$ cat config.mk
export PLATFORM = asap7
export DESIGN_NAME = spi_target
export DESIGN_NICKNAME = d
export VERILOG_FILES = /design/src/rtl/spi_target.sv
export SDC_FILE = /design/constraint.sdc
export NUM_CORES = 1
export LEC_CHECK = 0
export BUFFER_PORTS_ARGS = -buffer_cell BUFx4_ASAP7_75t_R
export CAP_MARGIN = 15
export CORE_UTILIZATION = 30
export CORNER = TC
export DETAILED_ROUTE_END_ITERATION = 6
export PLACE_DENSITY = 0.5
export SETUP_SLACK_MARGIN = 15.0
export SYNTH_ARGS = -nofsm -noshare
export SYNTH_HDL_FRONTEND = slang
export SYNTH_SLANG_ARGS = --single-unit
$ cat constraint.sdc
# times in ps, capacitances in fF
create_clock -name clk -period 250 [get_ports clk]
set_clock_uncertainty 20 [all_clocks]
set_input_delay 50 -clock clk [delete_from_list [all_inputs] [get_ports clk]]
set_output_delay 50 -clock clk [all_outputs]
set_load 1 [all_outputs]
$ cat src/rtl/spi_target.sv
// SPI mode-0 target with pad oversampling, a one-word TX buffer and a one-word
// RX holding register for a register-bus front end.
module spi_target #(
  parameter int               WIDTH       = 8,
  parameter int               SYNC_STAGES = 2,
  parameter logic [WIDTH-1:0] TX_DEFAULT  = 8'hFF
) (
  input  logic             clk,
  input  logic             rst,
  input  logic             spi_sck,
  input  logic             spi_cs,
  input  logic             spi_mosi,
  output logic             spi_miso,
  output logic             spi_miso_oeb,
  input  logic [WIDTH-1:0] tx_data,
  input  logic             tx_write,
  output logic             tx_full,
  output logic [WIDTH-1:0] rx_data,
  output logic             rx_valid,
  input  logic             rx_ack,
  output logic             rx_overrun,
  output logic             tx_underrun,
  output logic             frame_abort,
  output logic             busy
);

  // state  | meaning
  // IDLE   | cs high, pad not driven, waiting for a synchronized cs fall
  // ACTIVE | frame in progress, shifting on synchronized sck edges
  typedef enum logic {IDLE, ACTIVE} state_t;

  localparam int CW = (WIDTH > 2) ? $clog2(WIDTH) : 1;
  localparam logic [CW-1:0] LAST_BIT = CW'(WIDTH - 1);

  logic [SYNC_STAGES-1:0] sck_sync;
  logic [SYNC_STAGES-1:0] cs_sync;
  logic [SYNC_STAGES-1:0] mosi_sync;
  logic                   sck_dly;
  logic                   cs_dly;

  always_ff @(posedge clk) begin
    if (!rst) begin
      sck_sync  <= '0;
      cs_sync   <= '1;
      mosi_sync <= '0;
      sck_dly   <= 1'b0;
      cs_dly    <= 1'b1;
    end else begin
      sck_sync  <= {sck_sync[SYNC_STAGES-2:0], spi_sck};
      cs_sync   <= {cs_sync[SYNC_STAGES-2:0], spi_cs};
      mosi_sync <= {mosi_sync[SYNC_STAGES-2:0], spi_mosi};
      sck_dly   <= sck_sync[SYNC_STAGES-1];
      cs_dly    <= cs_sync[SYNC_STAGES-1];
    end
  end

  logic sck_s, cs_s, mosi_s;
  logic sck_rise, sck_fall, cs_fall, cs_rise;

  assign sck_s    = sck_sync[SYNC_STAGES-1];
  assign cs_s     = cs_sync[SYNC_STAGES-1];
  assign mosi_s   = mosi_sync[SYNC_STAGES-1];
  assign sck_rise = sck_s & ~sck_dly;
  assign sck_fall = ~sck_s & sck_dly;
  assign cs_fall  = ~cs_s & cs_dly;
  assign cs_rise  = cs_s & ~cs_dly;

  state_t           state;
  logic [CW-1:0]    bit_cnt;
  logic [WIDTH-1:0] tx_shift;
  logic [WIDTH-1:0] rx_shift;
  logic [WIDTH-1:0] tx_buf;
  logic             reload;
  logic             started;
  logic             word_done;
  logic [WIDTH-1:0] load_word;

  // Word that a load would take right now: buffered data, or the idle pattern.
  assign load_word = tx_full ? tx_buf : TX_DEFAULT;

  always_ff @(posedge clk) begin
    if (!rst) begin
      state        <= IDLE;
      bit_cnt      <= '0;
      tx_shift     <= '0;
      rx_shift     <= '0;
      tx_buf       <= '0;
      tx_full      <= 1'b0;
      rx_data      <= '0;
      rx_valid     <= 1'b0;
      spi_miso     <= 1'b0;
      spi_miso_oeb <= 1'b1;
      rx_overrun   <= 1'b0;
      tx_underrun  <= 1'b0;
      frame_abort  <= 1'b0;
      busy         <= 1'b0;
      reload       <= 1'b0;
      started      <= 1'b0;
      word_done    <= 1'b0;
    end else begin
      rx_overrun  <= 1'b0;
      tx_underrun <= 1'b0;
      frame_abort <= 1'b0;
      word_done   <= 1'b0;

      // Completion beats a same-cycle ack, and an ack suppresses the overrun.
      if (word_done) begin
        rx_data  <= rx_shift;
        rx_valid <= 1'b1;
        if (rx_valid && !rx_ack) rx_overrun <= 1'b1;
      end else if (rx_ack) begin
        rx_valid <= 1'b0;
      end

      case (state)
        IDLE: begin
          spi_miso_oeb <= 1'b1;
          busy         <= 1'b0;
          if (cs_fall) begin
            state        <= ACTIVE;
            busy         <= 1'b1;
            spi_miso_oeb <= 1'b0;
            bit_cnt      <= '0;
            reload       <= 1'b0;
            started      <= 1'b0;
            tx_shift     <= load_word;
            spi_miso     <= load_word[WIDTH-1];
            if (tx_full) tx_full <= 1'b0;
            else         tx_underrun <= 1'b1;
          end
        end

        ACTIVE: begin
          if (cs_rise) begin
            state        <= IDLE;
            busy         <= 1'b0;
            spi_miso_oeb <= 1'b1;
            bit_cnt      <= '0;
            reload       <= 1'b0;
            if (bit_cnt != '0) frame_abort <= 1'b1;
          end else begin
            spi_miso_oeb <= 1'b0;
            if (sck_rise) begin
              rx_shift <= {rx_shift[WIDTH-2:0], mosi_s};
              started  <= 1'b1;
              if (bit_cnt == LAST_BIT) begin
                bit_cnt   <= '0;
                reload    <= 1'b1;
                word_done <= 1'b1;
              end else begin
                bit_cnt <= bit_cnt + 1'b1;
              end
            end else if (sck_fall && started) begin
              if (reload) begin
                reload   <= 1'b0;
                tx_shift <= load_word;
                spi_miso <= load_word[WIDTH-1];
                if (tx_full) tx_full <= 1'b0;
                else         tx_underrun <= 1'b1;
              end else begin
                tx_shift <= tx_shift << 1;
                spi_miso <= tx_shift[WIDTH-2];
              end
            end
          end
        end

        default: state <= IDLE;
      endcase

      // A write lands after any same-cycle load, so the load sees the old buffer.
      if (tx_write) begin
        tx_buf  <= tx_data;
        tx_full <= 1'b1;
      end
    end
  end

endmodule

# Word level (Yosys, flattened, before mapping)
# Cells that the tools add are included.
[word_totals]
ff_bits = 54
latchBits = 0
ram_bits = 0
mem_bits_ro = 0
output_inout_bits = 16
wordCells = 117
memories = 0
[classes]
addsub = 1
mul = 0
div = 0
magnitude_cmp = 0
n_eq_ne = 15
shifts = 0
mux = 53
n_bitwise = 12
n_reduce_logical = 14
[op_table]
columns = ["operator", "n"]
rows = [
  ["$mux 7", 5],
  ["$mux 1", 33],
  ["$pmux 1 s2", 8],
  ["$pmux 7 s2", 1],
  ["$mux 3", 4],
  ["$ne 3x3->1 const B", 4],
  ["$reduce_and 3->1", 4],
  ["$ne 2x2->1 const B", 5],
  ["$mux 8", 1],
  ["$ne 4x3->1 const B", 2],
  ["$not 1->1", 8],
  ["$ne 3x2->1 const B", 2],
  ["$pmux 3 s2", 1],
  ["$reduce_and 5->1", 1],
  ["$and 1x1->1", 4],
  ["$reduce_and 2->1", 2],
  ["$reduce_and 4->1", 1],
  ["$reduce_or 4->1", 1],
  ["$add 3x1->3 const B", 1],
  ["$eq 3x3->1 const B", 1],
  ["$reduce_bool 3->1", 1],
  ["$logic_and 1x1->1", 2],
  ["$ne 2x1->1 const B", 1],
  ["$reduce_bool 2->1", 1],
  ["$logic_not 1->1", 1],
]

# Depth between registers and ports, before layout
# Gate-level depths: netlist (run 1).
[depth]
depth_word = 8
mapped_depth = 8
depth_no_buf = 5

# Least setup slack after synthesis (run 1)
# Ideal clock, no wire load.
[synth_timing]
kind = "reg-to-reg"
from = "register cs_sync[1]"
to = "register spi_miso"
setup_ps = 20.1
arrival_time_ps = 230.6
required_time_ps = 209.9
path_slack_ps = -20.7
path_stages_with_launch = 8
path_buffers = 2
period_less_slack_ps = 270.7
cell_sequence = "DFFHQNx1 INVx1 OR5x1 AND3x1 BUFx6f BUFx3 NAND2x1 OA211x2"
[synth_between]
elab_chain_cells = 4
word_cells_on_any_way = 6
cone_classes = "eq/ne (2); bitwise (3); reduce/logical (1)"
[synth_rtl]
columns = ["item", "line", "source"]
rows = [
  ["from (decl)", "36", "logic [SYNC_STAGES-1:0] cs_sync;"],
  ["from (signal assigned)", "50", "cs_sync <= {cs_sync[SYNC_STAGES-2:0], spi_cs};"],
  ["$not 1->1", "65", "assign cs_fall = ~cs_s & cs_dly;"],
  ["$and 1x1->1", "65", ""],
  ["$ne 2x2->1 (no source line)", "--", ""],
  ["$reduce_and 4->1 (no source line) (*)", "--", ""],
  ["to (signal assigned)", "127", "spi_miso <= load_word[WIDTH-1];"],
  ["to (signal assigned)", "157", "spi_miso <= load_word[WIDTH-1];"],
  ["to (signal assigned)", "162", "spi_miso <= tx_shift[WIDTH-2];"],
  ["to (decl)", "13", "output logic spi_miso,"],
]
# Mark *: on every way between the ends. The rest lies on a longest branch, timed or not.
# A chain may end at the register's enable or synchronous reset.

# Worst setup path after layout (run 1)
[layout_timing]
from = "register state"
to = "register rx_shift[1]"
[layout_between]
elab_chain_cells = 1
[layout_rtl]
columns = ["item", "line", "source"]
rows = [
  ["from (decl)", "68", "state_t state;"],
  ["from (signal assigned)", "83", "state <= IDLE;"],
  ["from (signal assigned)", "120", "state <= ACTIVE;"],
  ["from (signal assigned)", "135", "state <= IDLE;"],
  ["$reduce_and 3->1 (no source line)", "--", ""],
  ["to (signal assigned)", "144", "rx_shift <= {rx_shift[WIDTH-2:0], mosi_s};"],
  ["to (decl)", "71", "logic [WIDTH-1:0] rx_shift;"],
]
# Every way passes these cells.

==> impl_metrics.tcl, run 1 <==
set metrics [dict create \
    setup_ws_ps -4.55 \
    holdWs_ps 2.49 \
    min_path_cells 2 \
    synthesis.yosys.warnings 1 \
    number_of_nets_in_the_layout 329 \
    grt_max_degree 40 \
    antenna-diode-count 0 \
    fin_crit_ps 255 \
    final_min_period_over_clock_period 1.02 \
    timing.critical_path.required_ps 294 \
    power.density_cell_area_mw_per_mm2 10700 \
    critical_path_depth 5 \
    tritoncts_clock_tree "built" \
    first_global_vias 2053 \
    start_util 0.310 \
    postRouteAntennaNets 0 \
    timing.hold.worst.class "input pin to register" \
    run_status "finished, violations left" \
    finalWirelength_um 506 \
    critical-path-top-delay-family "flip-flops" \
    detailroute.wirelength.m4_um 28 \
    grt_pass1_wl_um 854 \
    post-route-util 0.407 \
    chipWidth_um 12.3 \
    endpoint_class_of_the_critical_path "register" \
    ir_worst_vdd_uv 3500 \
    setup_repair_after_global_routing_missed_its_margin "yes" \
    detailedRoute.firstPassIterationCount 2 \
    drive_above_1_share 0.463 \
    setup-violations-final 11 \
    routed-via-count 2126 \
    crit_path_max_fanout 5 \
    maxSlewHeadroom 0.775 \
    nFillCells 519 \
    path_clk_slew_ps 54 \
    postSynthRegisterBits 54 \
    number_of_library_cell_types_mapped_by_synthesis 24 \
    clk_path_buf_depth 2 \
    timing.fmax_ghz 3.93 \
    cp_slowest_stage_delay_ps 78 \
    final_hold_viol_count 0 \
    drt_drc_violations_left 0 \
    insertion_delay_ps 63 \
    via_per_inst 5.47 \
    cell_with_the_largest_stage_delay_on_the_worst_path "DFFHQNx1_ASAP7_75t_R" \
    critical_path_buf_inv_count 2 \
    path_depth_of_the_worst_reg2reg_path 5 \
    dieHeight_um 12.3 \
    io_buffer_count 30 \
    setup_tns_ps -28.4 \
    startpoint_type "register" \
    clock_tree.htree_level_count 2 \
    dieArea_um2 151 \
    path_class "register to register" \
    grtUsageTotal 0.0427 \
    violations "negative setup slack" \
    cts_root_buffer "BUFx2_ASAP7_75t_R" \
    cts_buffers 5 \
    slew_violations 0 \
    synth_sequential_area_ratio 0.495 \
    dp_hpwl_um 354 \
    post_synth.cell_area_avg_um2 0.132 \
    synthTopCellsByArea "DFFHQNx1_ASAP7_75t_R 50%, OA211x2_ASAP7_75t_R 12%, NAND2x1_ASAP7_75t_R 7.7%" \
    syn-instance-count 240 \
    drt_iter0_markers 88 \
    floorplan.io_pins 31 \
    area_share_of_the_largest_cell_type_after_synthesis 0.495 \
    arrival_ps 298 \
    detail_route.wl_per_cell_um 1.30 \
    synth.cell_area_um2 31.8 \
    fp-row-count 37 \
    worstPathCellList "BUFx3, OR3x2, BUFx6f, OR3x1, OA211x2" \
    clock_sink_count 54 \
    area.growth.synth_to_final_pct 31.3 \
    yosysTopAreaCell "DFFHQNx1_ASAP7_75t_R" \
    worst_pin_slew_ps 72.1 \
    synth.net_count 255 \
    power_leakage_uw 0.0425 \
    m3WireLength_um 237 \
    max_cap_viol_count 0 \
    globalRouteOverflowTotal 0 \
    core_region_area_um2 102 \
    place_congestion 0.500 \
    route.layer.m2.wl_um 220 \
]
cells in the final DEF (no fill, tap or decap), types with 2 or more instances in the layout:
| master | count |
|---|---|
| OA21x2_ASAP7_75t_R | 4 |
| NAND2x1_ASAP7_75t_R | 27 |
| BUFx2_ASAP7_75t_R | 21 |
| BUFx6f_ASAP7_75t_R | 7 |
| AO32x1_ASAP7_75t_R | 2 |
| INVx1_ASAP7_75t_R | 39 |
| AND4x1_ASAP7_75t_R | 3 |
| BUFx3_ASAP7_75t_R | 29 |
| INVx2_ASAP7_75t_R | 2 |
| AO21x1_ASAP7_75t_R | 4 |
| DFFHQNx1_ASAP7_75t_R | 54 |
| AND2x2_ASAP7_75t_R | 8 |
| AOI21x1_ASAP7_75t_R | 8 |
| BUFx4_ASAP7_75t_R | 18 |
| OR3x2_ASAP7_75t_R | 2 |
| AND3x1_ASAP7_75t_R | 12 |
| NOR2x1_ASAP7_75t_R | 6 |
| OR3x1_ASAP7_75t_R | 9 |
| BUFx4f_ASAP7_75t_R | 11 |
| OA211x2_ASAP7_75t_R | 34 |
| OR5x1_ASAP7_75t_R | 2 |
final cells by class:
cell class	count	area (µm²)	share of cell area
Clock buffer	5	0.365	0.00873
Multi-Input combinational cell	129	13.1	0.314
Sequential cell	54	15.7	0.377
Inverter	43	1.98	0.0475
Clock inverter	3	0.569	0.0136
Tap cell	74	2.16	0.0517
Timing Repair Buffer	81	7.84	0.188
report_power, final:
part	total (µW)	internal, µW	leakage (µW)	switching [µW]
Clock	125	30.8	0.000799	93.8
Sequential	267	262	0.0120	5.50
Combinational	54.2	31.4	0.0298	22.8
synth_stat cells:
cell / instances
OA21x2_ASAP7_75t_R: 4
BUFx2_ASAP7_75t_R: 11
INVx1_ASAP7_75t_R: 42
AO21x1_ASAP7_75t_R: 4
OR3x1_ASAP7_75t_R: 10
AO32x1_ASAP7_75t_R: 2
OR4x1_ASAP7_75t_R: 1
BUFx3_ASAP7_75t_R: 1
NOR2x1_ASAP7_75t_R: 7
AOI22x1_ASAP7_75t_R: 1
AND4x1_ASAP7_75t_R: 3
AOI21x1_ASAP7_75t_R: 8
OR5x1_ASAP7_75t_R: 2
AND3x1_ASAP7_75t_R: 13
OA211x2_ASAP7_75t_R: 34
DFFHQNx1_ASAP7_75t_R: 54
AND2x2_ASAP7_75t_R: 8
OR2x2_ASAP7_75t_R: 1
MAJx2_ASAP7_75t_R: 1
OR3x2_ASAP7_75t_R: 1
INVx4_ASAP7_75t_R: 1
NAND2x1_ASAP7_75t_R: 28
AOI211x1_ASAP7_75t_R: 1
BUFx6f_ASAP7_75t_R: 2
per-stage QoR:
stage / cell area (µm²) / power (µW) / cells / setup slack [ps]
finish: 41.8 / 446 / 389 / -4.55
global route: 41.8 / 460 / 389 / -8.36
CTS: 41.1 / 449 / 384 / -7.97
detailed placement: 37.7 / 326 / 349 / -7.40
global placement: 37.7 / 326 / 349 / -6.24
floorplan: 32.2 / 313 / 240 / -11.8
kinds of logic after synthesis:
group,count (synthesis),share of synthesized area
simple gates,74,0.208
fa+ha+maj,1,0.00413
buf+inv,57,0.0977
compound gates,54,0.195
flops,54,0.495
flip-flops by register name, indices dropped and copies added, names as in the netlist:
register      cells
rx_data           8
rx_shift          8
tx_buf            8
tx_shift          7
bit_cnt           3
cs_sync           2
mosi_sync         2
sck_sync          2
busy              1
cs_dly            1
frame_abort       1
reload            1
rx_overrun        1
rx_valid          1
sck_dly           1
spi_miso          1
spi_miso_oeb      1
started           1
state             1
tx_full           1
tx_underrun       1
word_done         1
routing by layer:
metal / part of all wire / GRT usage / vias to the layer above
M1: - / - / 943
M2: 0.43 / 0.0945 / 1100
M3: 0.47 / 0.0813 / 58
M4: 0.055 / 0.0173 / 25
M5: 0.038 / 0.0162 / 0
M6: 0 / 0 / 0
M7: 0 / 0 / -
path summary, 6_finish.rpt:
path              slack (ps)                  start                        to
hold / removal             2                    rst         cs_dly$_SDFF_PN1_
hold reg to reg           22  cs_sync[0]$_SDFF_PN1_     cs_sync[1]$_SDFF_PN1_
setup reg to reg          -5       state$_SDFF_PN0_  rx_shift[1]$_SDFFE_PN0P_
setup / recovery          -5       state$_SDFF_PN0_  rx_shift[1]$_SDFFE_PN0P_
timing repair:
action / in CTS / in global routing
resized for setup: 11 / 11
gates cloned: 0 / 1
hold buffers: 15 / 1
hold endpoints to repair: 14 / 1
pin swaps: 3 / 1
setup endpoints to repair: 36 / 36
setup buffers: 12 / 3
(Power assumes the default switching activity.)
==> inputs of run 2 (changes only) <==
--- a/constraint.sdc
+++ b/constraint.sdc
@@ -4,3 +4,3 @@
 set_input_delay 50 -clock clk [delete_from_list [all_inputs] [get_ports clk]]
 set_output_delay 50 -clock clk [all_outputs]
-set_load 1 [all_outputs]
+set_load 5 [all_outputs]
==> run 2 against run 1 <==
Net effect:
- the run still ends with negative setup slack unresolved
- via count decreased by 0.24%
- fmax about the same
- clock power about the same
- largest cell class unchanged
- highest routed layer unchanged
==> impl_metrics.tcl, run 2 (synthesis gave the netlist of run 1 again) <==
set metrics [dict create \
    run_status "finished, violations left" \
    violations "negative setup slack" \
    stdcell_count 389 \
    clock_tree.htree_level_count 2 \
    mostFrequentLayoutCell "DFFHQNx1_ASAP7_75t_R" \
    setup_repair_after_global_routing_missed_its_margin "yes" \
    holdWs_ps 5.83 \
    worst_pin_slew_ps 80.7 \
    power.share.switching 0.276 \
    combinationalPowerShare 0.126 \
    via_per_inst 5.45 \
    dieHeight_um 12.3 \
    startpoint "state$_SDFF_PN0_" \
    drt_iter0_markers 91 \
    place_congestion 0.500 \
    power.density_cell_area_mw_per_mm2 10600 \
    detailedRoute.firstPassIterationCount 2 \
    cts_buffers 5 \
    post_dp_cell_area_um2 37.7 \
    io_buffer_count 30 \
    final_min_period_over_clock_period 1.02 \
    ir_worst_vdd_uv 3490 \
    dp_hpwl_um 354 \
    placed_cells_incl_taps 349 \
    final_hold_viol_count 0 \
    timing.fmax_ghz 3.93 \
    routed-via-count 2121 \
    timing.critical_path.required_ps 294 \
    number_of_nets_in_the_layout 329 \
    maxSlewHeadroom 0.748 \
    layout_top_registers "rx_data (8), rx_shift (8), tx_buf (8)" \
    detailroute.wirelength.m4_um 28 \
    post-route-util 0.411 \
    drive_above_1_share 0.463 \
    power_frac_seq 0.597 \
    grtUsageTotal 0.0426 \
    setup_ws_ps -4.46 \
    antenna-diode-count 0 \
    startpoint_type "register" \
    timing.hold.worst.class "input pin to register" \
    stdcell_area_um2 42.1 \
    worstReg2RegStart "state$_SDFF_PN0_" \
    m3WireLength_um 240 \
    grt_pass1_wl_um 853 \
    detail_route.wl_per_cell_um 1.30 \
    cts_root_buffer "BUFx2_ASAP7_75t_R" \
    drt_drc_violations_left 0 \
    worst_hold_start "rx_ack" \
    core_region_area_um2 102 \
    max_cap_viol_count 0 \
    area_of_combinational_cells_with_multiple_inputs_um2 13.1 \
    tritoncts_clock_tree "built" \
    clock_sink_count 54 \
    route.layer.m2.wl_um 219 \
    path_class "register to register" \
    path_clk_slew_ps 56 \
    p_switching_uw 124 \
    setup-violations-final 11 \
    endpoint_class_of_the_critical_path "register" \
    postRouteAntennaNets 0 \
    globalRouteOverflowTotal 0 \
    start_util 0.310 \
    floorplan.io_pins 31 \
    chipWidth_um 12.3 \
    slew_violations 0 \
    insertion_delay_ps 63 \
    top_library_cells_by_usage_in_the_layout_fill_and_taps_aside "54 x DFFHQNx1_ASAP7_75t_R, 39 x INVx1_ASAP7_75t_R, 34 x OA211x2_ASAP7_75t_R" \
    setup_tns_ps -28.4 \
    fin_crit_ps 254 \
    power_leakage_uw 0.0441 \
    finalWirelength_um 506 \
    crit_path_max_fanout 5 \
    area.growth.synth_to_final_pct 32.5 \
    cellInternalPower_uw 324 \
    fp-row-count 37 \
    ff_latch_area_um2 15.7 \
    top_signal_layer_used "M5" \
    nFillCells 515 \
    grt_max_degree 40 \
    arrival_ps 298 \
    dieArea_um2 151 \
    power.share.clock 0.278 \
    clk_path_buf_depth 2 \
    first_global_vias 2050 \
]
## run 2: changes by cell type in the layout (fill, tap and decap cells not counted)
cell / change
BUFx4f_ASAP7_75t_R: -7
BUFx6f_ASAP7_75t_R: +11
BUFx4_ASAP7_75t_R: -4
## run 2: path summary, 6_finish.rpt
path	end	slack, ps	cells after the start
max	rx_shift[1]$_SDFFE_PN0P_	-4	5
min	rx_overrun$_SDFF_PN0_	6	4
max reg2reg	rx_shift[1]$_SDFFE_PN0P_	-4	5
min reg2reg	cs_sync[1]$_SDFF_PN1_	22	1
## run 2: critical path, cell delays in order, from the launching register on
cell	delay, ps
DFFHQNx1_ASAP7_75t_R	78
BUFx3_ASAP7_75t_R	29
OR3x2_ASAP7_75t_R	43
BUFx6f_ASAP7_75t_R	24
OR3x1_ASAP7_75t_R	28
OA211x2_ASAP7_75t_R	35
## run 2: stage by stage
| stage | setup WS (ps) | power [µW] |
|---|---|---|
| floorplan | -11.8 | 315 |
| global placement | -6.24 | 328 |
| detailed placement | -7.40 | 328 |
| CTS | -7.97 | 451 |
| global route | -8.36 | 462 |
| finish | -4.46 | 448 |
## run 2: layout make-up
| cell class | count | share of cell area |
|---|---|---|
| clock buffers | 5 | 0.00865 |
| clock inverters | 3 | 0.0135 |
| inverters | 43 | 0.0471 |
| multi-input cells | 129 | 0.311 |
| flip-flops and latches | 54 | 0.374 |
| well taps | 74 | 0.0512 |
| repair buffers | 81 | 0.195 |
## run 2: power groups by stage
stage | logic, µW | registers (µW) | clock network (µW)
floorplan | 36.3 | 278 | 0
global placement | 49.1 | 279 | 0
detailed placement | 49.2 | 279 | 0
CTS | 55.6 | 268 | 128
global route | 59.6 | 268 | 134
finish | 56.4 | 267 | 124
## run 2: repair_timing
item / 4_1_cts / 5_1_grt
setup endpoints to repair: 36 / 40
setup buffers: 12 / 3
hold buffers: 15 / 1
endpoints found under the hold margin: 14 / 1
pin swaps: 3 / 1
gates cloned: 0 / 1
resized for setup: 22 / 15
## run 2: layer usage
| layer | track usage | up-vias |
|---|---|---|
| M2 | 0.0942 | 1092 |
| M1 | - | 943 |
| M7 | 0 | - |
| M5 | 0.0162 | 0 |
| M4 | 0.0173 | 25 |
| M3 | 0.0813 | 61 |
| M6 | 0 | 0 |
==> inputs of run 3 (changes only) <==
- CTS_BUF_LIST: default -> BUFx4_ASAP7_75t_R
- GPL_ROUTABILITY_DRIVEN: default -> 0
==> run 3 against run 2 <==
Net effect:
- the flow still finishes with violations (negative setup slack)
- core utilization fell by 0.38 points
- via count is 0.71% lower
- wire length grew 2.0%
- critical path depth unchanged
- sequential share of layout area rose by 0.35 points
- die area unchanged
- cell area fell by 0.93%
- combinational power fell by 2%
- largest power group unchanged
==> impl_metrics.tcl, run 3 (synthesis gave the netlist of run 1 again) <==
set metrics [dict create \
    grtUsageTotal 0.0438 \
    power_leakage_uw 0.0434 \
    core_region_area_um2 102 \
    ir_worst_vdd_uv 2980 \
    floorplan.io_pins 31 \
    clock_tree.htree_level_count 2 \
    number_of_nets_in_the_layout 319 \
    combinationalPowerShare 0.119 \
    chipWidth_um 12.3 \
    critical_path_buf_inv_count 2 \
    drive_above_1_share 0.456 \
    slew_violations 0 \
    drt_iter0_markers 54 \
    placed_cells_incl_taps 349 \
    postRouteAntennaNets 0 \
    ff_latch_area_um2 15.7 \
    run_status "finished, violations left" \
    routed-via-count 2106 \
    clk_path_buf_depth 2 \
    crit_path_max_fanout 5 \
    m3WireLength_um 242 \
    cp_slowest_stage_delay_ps 73 \
    cts_buffers 5 \
    antenna-diode-count 0 \
    worst_pin_slew_ps 69.4 \
    cell_with_the_largest_stage_delay_on_the_worst_path "DFFHQNx1_ASAP7_75t_R" \
    final_min_period_over_clock_period 1.03 \
    insertion_delay_ps 61 \
    timing.fmax_ghz 3.87 \
    setup_ws_ps -8.72 \
    finalWirelength_um 516 \
    top_library_cells_by_usage_in_the_layout_fill_and_taps_aside "54 x DFFHQNx1_ASAP7_75t_R, 39 x INVx1_ASAP7_75t_R, 34 x OA211x2_ASAP7_75t_R" \
    route.layer.m2.wl_um 223 \
    timing.critical_path.required_ps 289 \
    post-route-util 0.407 \
    power.density_cell_area_mw_per_mm2 11100 \
    startpoint_type "register" \
    nFillCells 508 \
    dieArea_um2 151 \
    io_buffer_count 30 \
    path_clk_slew_ps 33 \
    detail_route.wl_per_cell_um 1.36 \
    violations "negative setup slack" \
    tritoncts_clock_tree "built" \
    start_util 0.310 \
    layout_top_registers "rx_data (8), rx_shift (8), tx_buf (8)" \
    dp_hpwl_um 354 \
    globalRouteOverflowTotal 0 \
    setup-violations-final 16 \
    max_cap_viol_count 0 \
    setup_tns_ps -76.2 \
    detailroute.wirelength.m4_um 31 \
    path_class "register to register" \
    cellInternalPower_uw 339 \
    endpoint_class_of_the_critical_path "register" \
    maxSlewHeadroom 0.783 \
    via_per_inst 5.56 \
    fp-row-count 37 \
    setup_repair_after_global_routing_missed_its_margin "yes" \
    grt_pass1_wl_um 872 \
    timing.hold.worst.class "input pin to register" \
    p_switching_uw 125 \
    worstPathCellList "BUFx3, OR3x1, BUFx3, OR3x1, OA211x2" \
    cts_root_buffer "BUFx4_ASAP7_75t_R" \
    first_global_vias 2035 \
    holdWs_ps 3.88 \
    fin_crit_ps 259 \
    stdcell_count 379 \
    final_hold_viol_count 0 \
    dieHeight_um 12.3 \
    drt_drc_violations_left 0 \
    critical-path-top-delay-family "flip-flops" \
    power.share.clock 0.303 \
    area_of_combinational_cells_with_multiple_inputs_um2 13.4 \
    detailedRoute.firstPassIterationCount 3 \
    post-layout-total-power_uw 464 \
    grt_max_degree 40 \
    arrival_ps 298 \
    area.growth.synth_to_final_pct 31.3 \
    power_frac_seq 0.578 \
    clock_sink_count 54 \
    power.share.switching 0.269 \
    mostFrequentLayoutCell "DFFHQNx1_ASAP7_75t_R" \
]
[run 3: timing repair]
item	in CTS	in global routing
cloned	3	0
endpoints found under the hold margin	4	0
pin swaps	14	10
endpoints found under the setup margin	35	36
gates resized for setup	17	14
setup buffers	11	4
hold buffers	4	0
[run 3: worst paths after layout]
path                                       startpoint                  endpoint  slack [ps]  cells after the start
worst min-delay path                       tx_data[0]    tx_buf[0]$_SDFFE_PN0P_           4                      2
worst min register to register  cs_sync[0]$_SDFF_PN1_     cs_sync[1]$_SDFF_PN1_          24                      1
worst max-delay path                 state$_SDFF_PN0_  rx_shift[1]$_SDFFE_PN0P_          -9                      5
worst max register to register       state$_SDFF_PN0_  rx_shift[1]$_SDFFE_PN0P_          -9                      5
[run 3: through the flow]
stage / setup WS, ps / cell area, µm²
after CTS: -7.23 / 41.0
after detailed placement: -7.40 / 37.7
final: -8.72 / 41.7
after global placement: -6.24 / 37.7
after global routing: -9.68 / 41.7
after floorplan: -11.8 / 32.2
[run 3: final cells by class]
type,instances,share of cell area
Tap cell,74,0.0517
Clock buffer,5,0.0122
Sequential cell,54,0.377
Clock inverter,3,0.0136
Multi-Input combinational cell,129,0.321
Timing Repair Buffer,71,0.176
Inverter,43,0.0475
[run 3: worst register-to-register path: cells and delay by family (launching register included)]
kind / cells / stage delay [ps]
buffers and inverters: 2 / 60
AND/OR/NAND/NOR: 2 / 71
flip-flops: 1 / 73
AO/OA/AOI/OAI: 1 / 35
[run 3: power by group through the flow]
stage	combinational, µW	sequential [µW]	clock (µW)
global placement	49.1	279	0
floorplan	36.3	278	0
finish	55.2	268	140
global route	58.3	268	150
detailed placement	49.2	279	0
CTS	54.2	268	144
[run 3: layer usage]
metal | share of wire | global-route usage
M7 | 0 | 0
M6 | 0 | 0
M5 | 0.035 | 0.0165
M4 | 0.060 | 0.0183
M3 | 0.47 | 0.0834
M2 | 0.43 | 0.0969
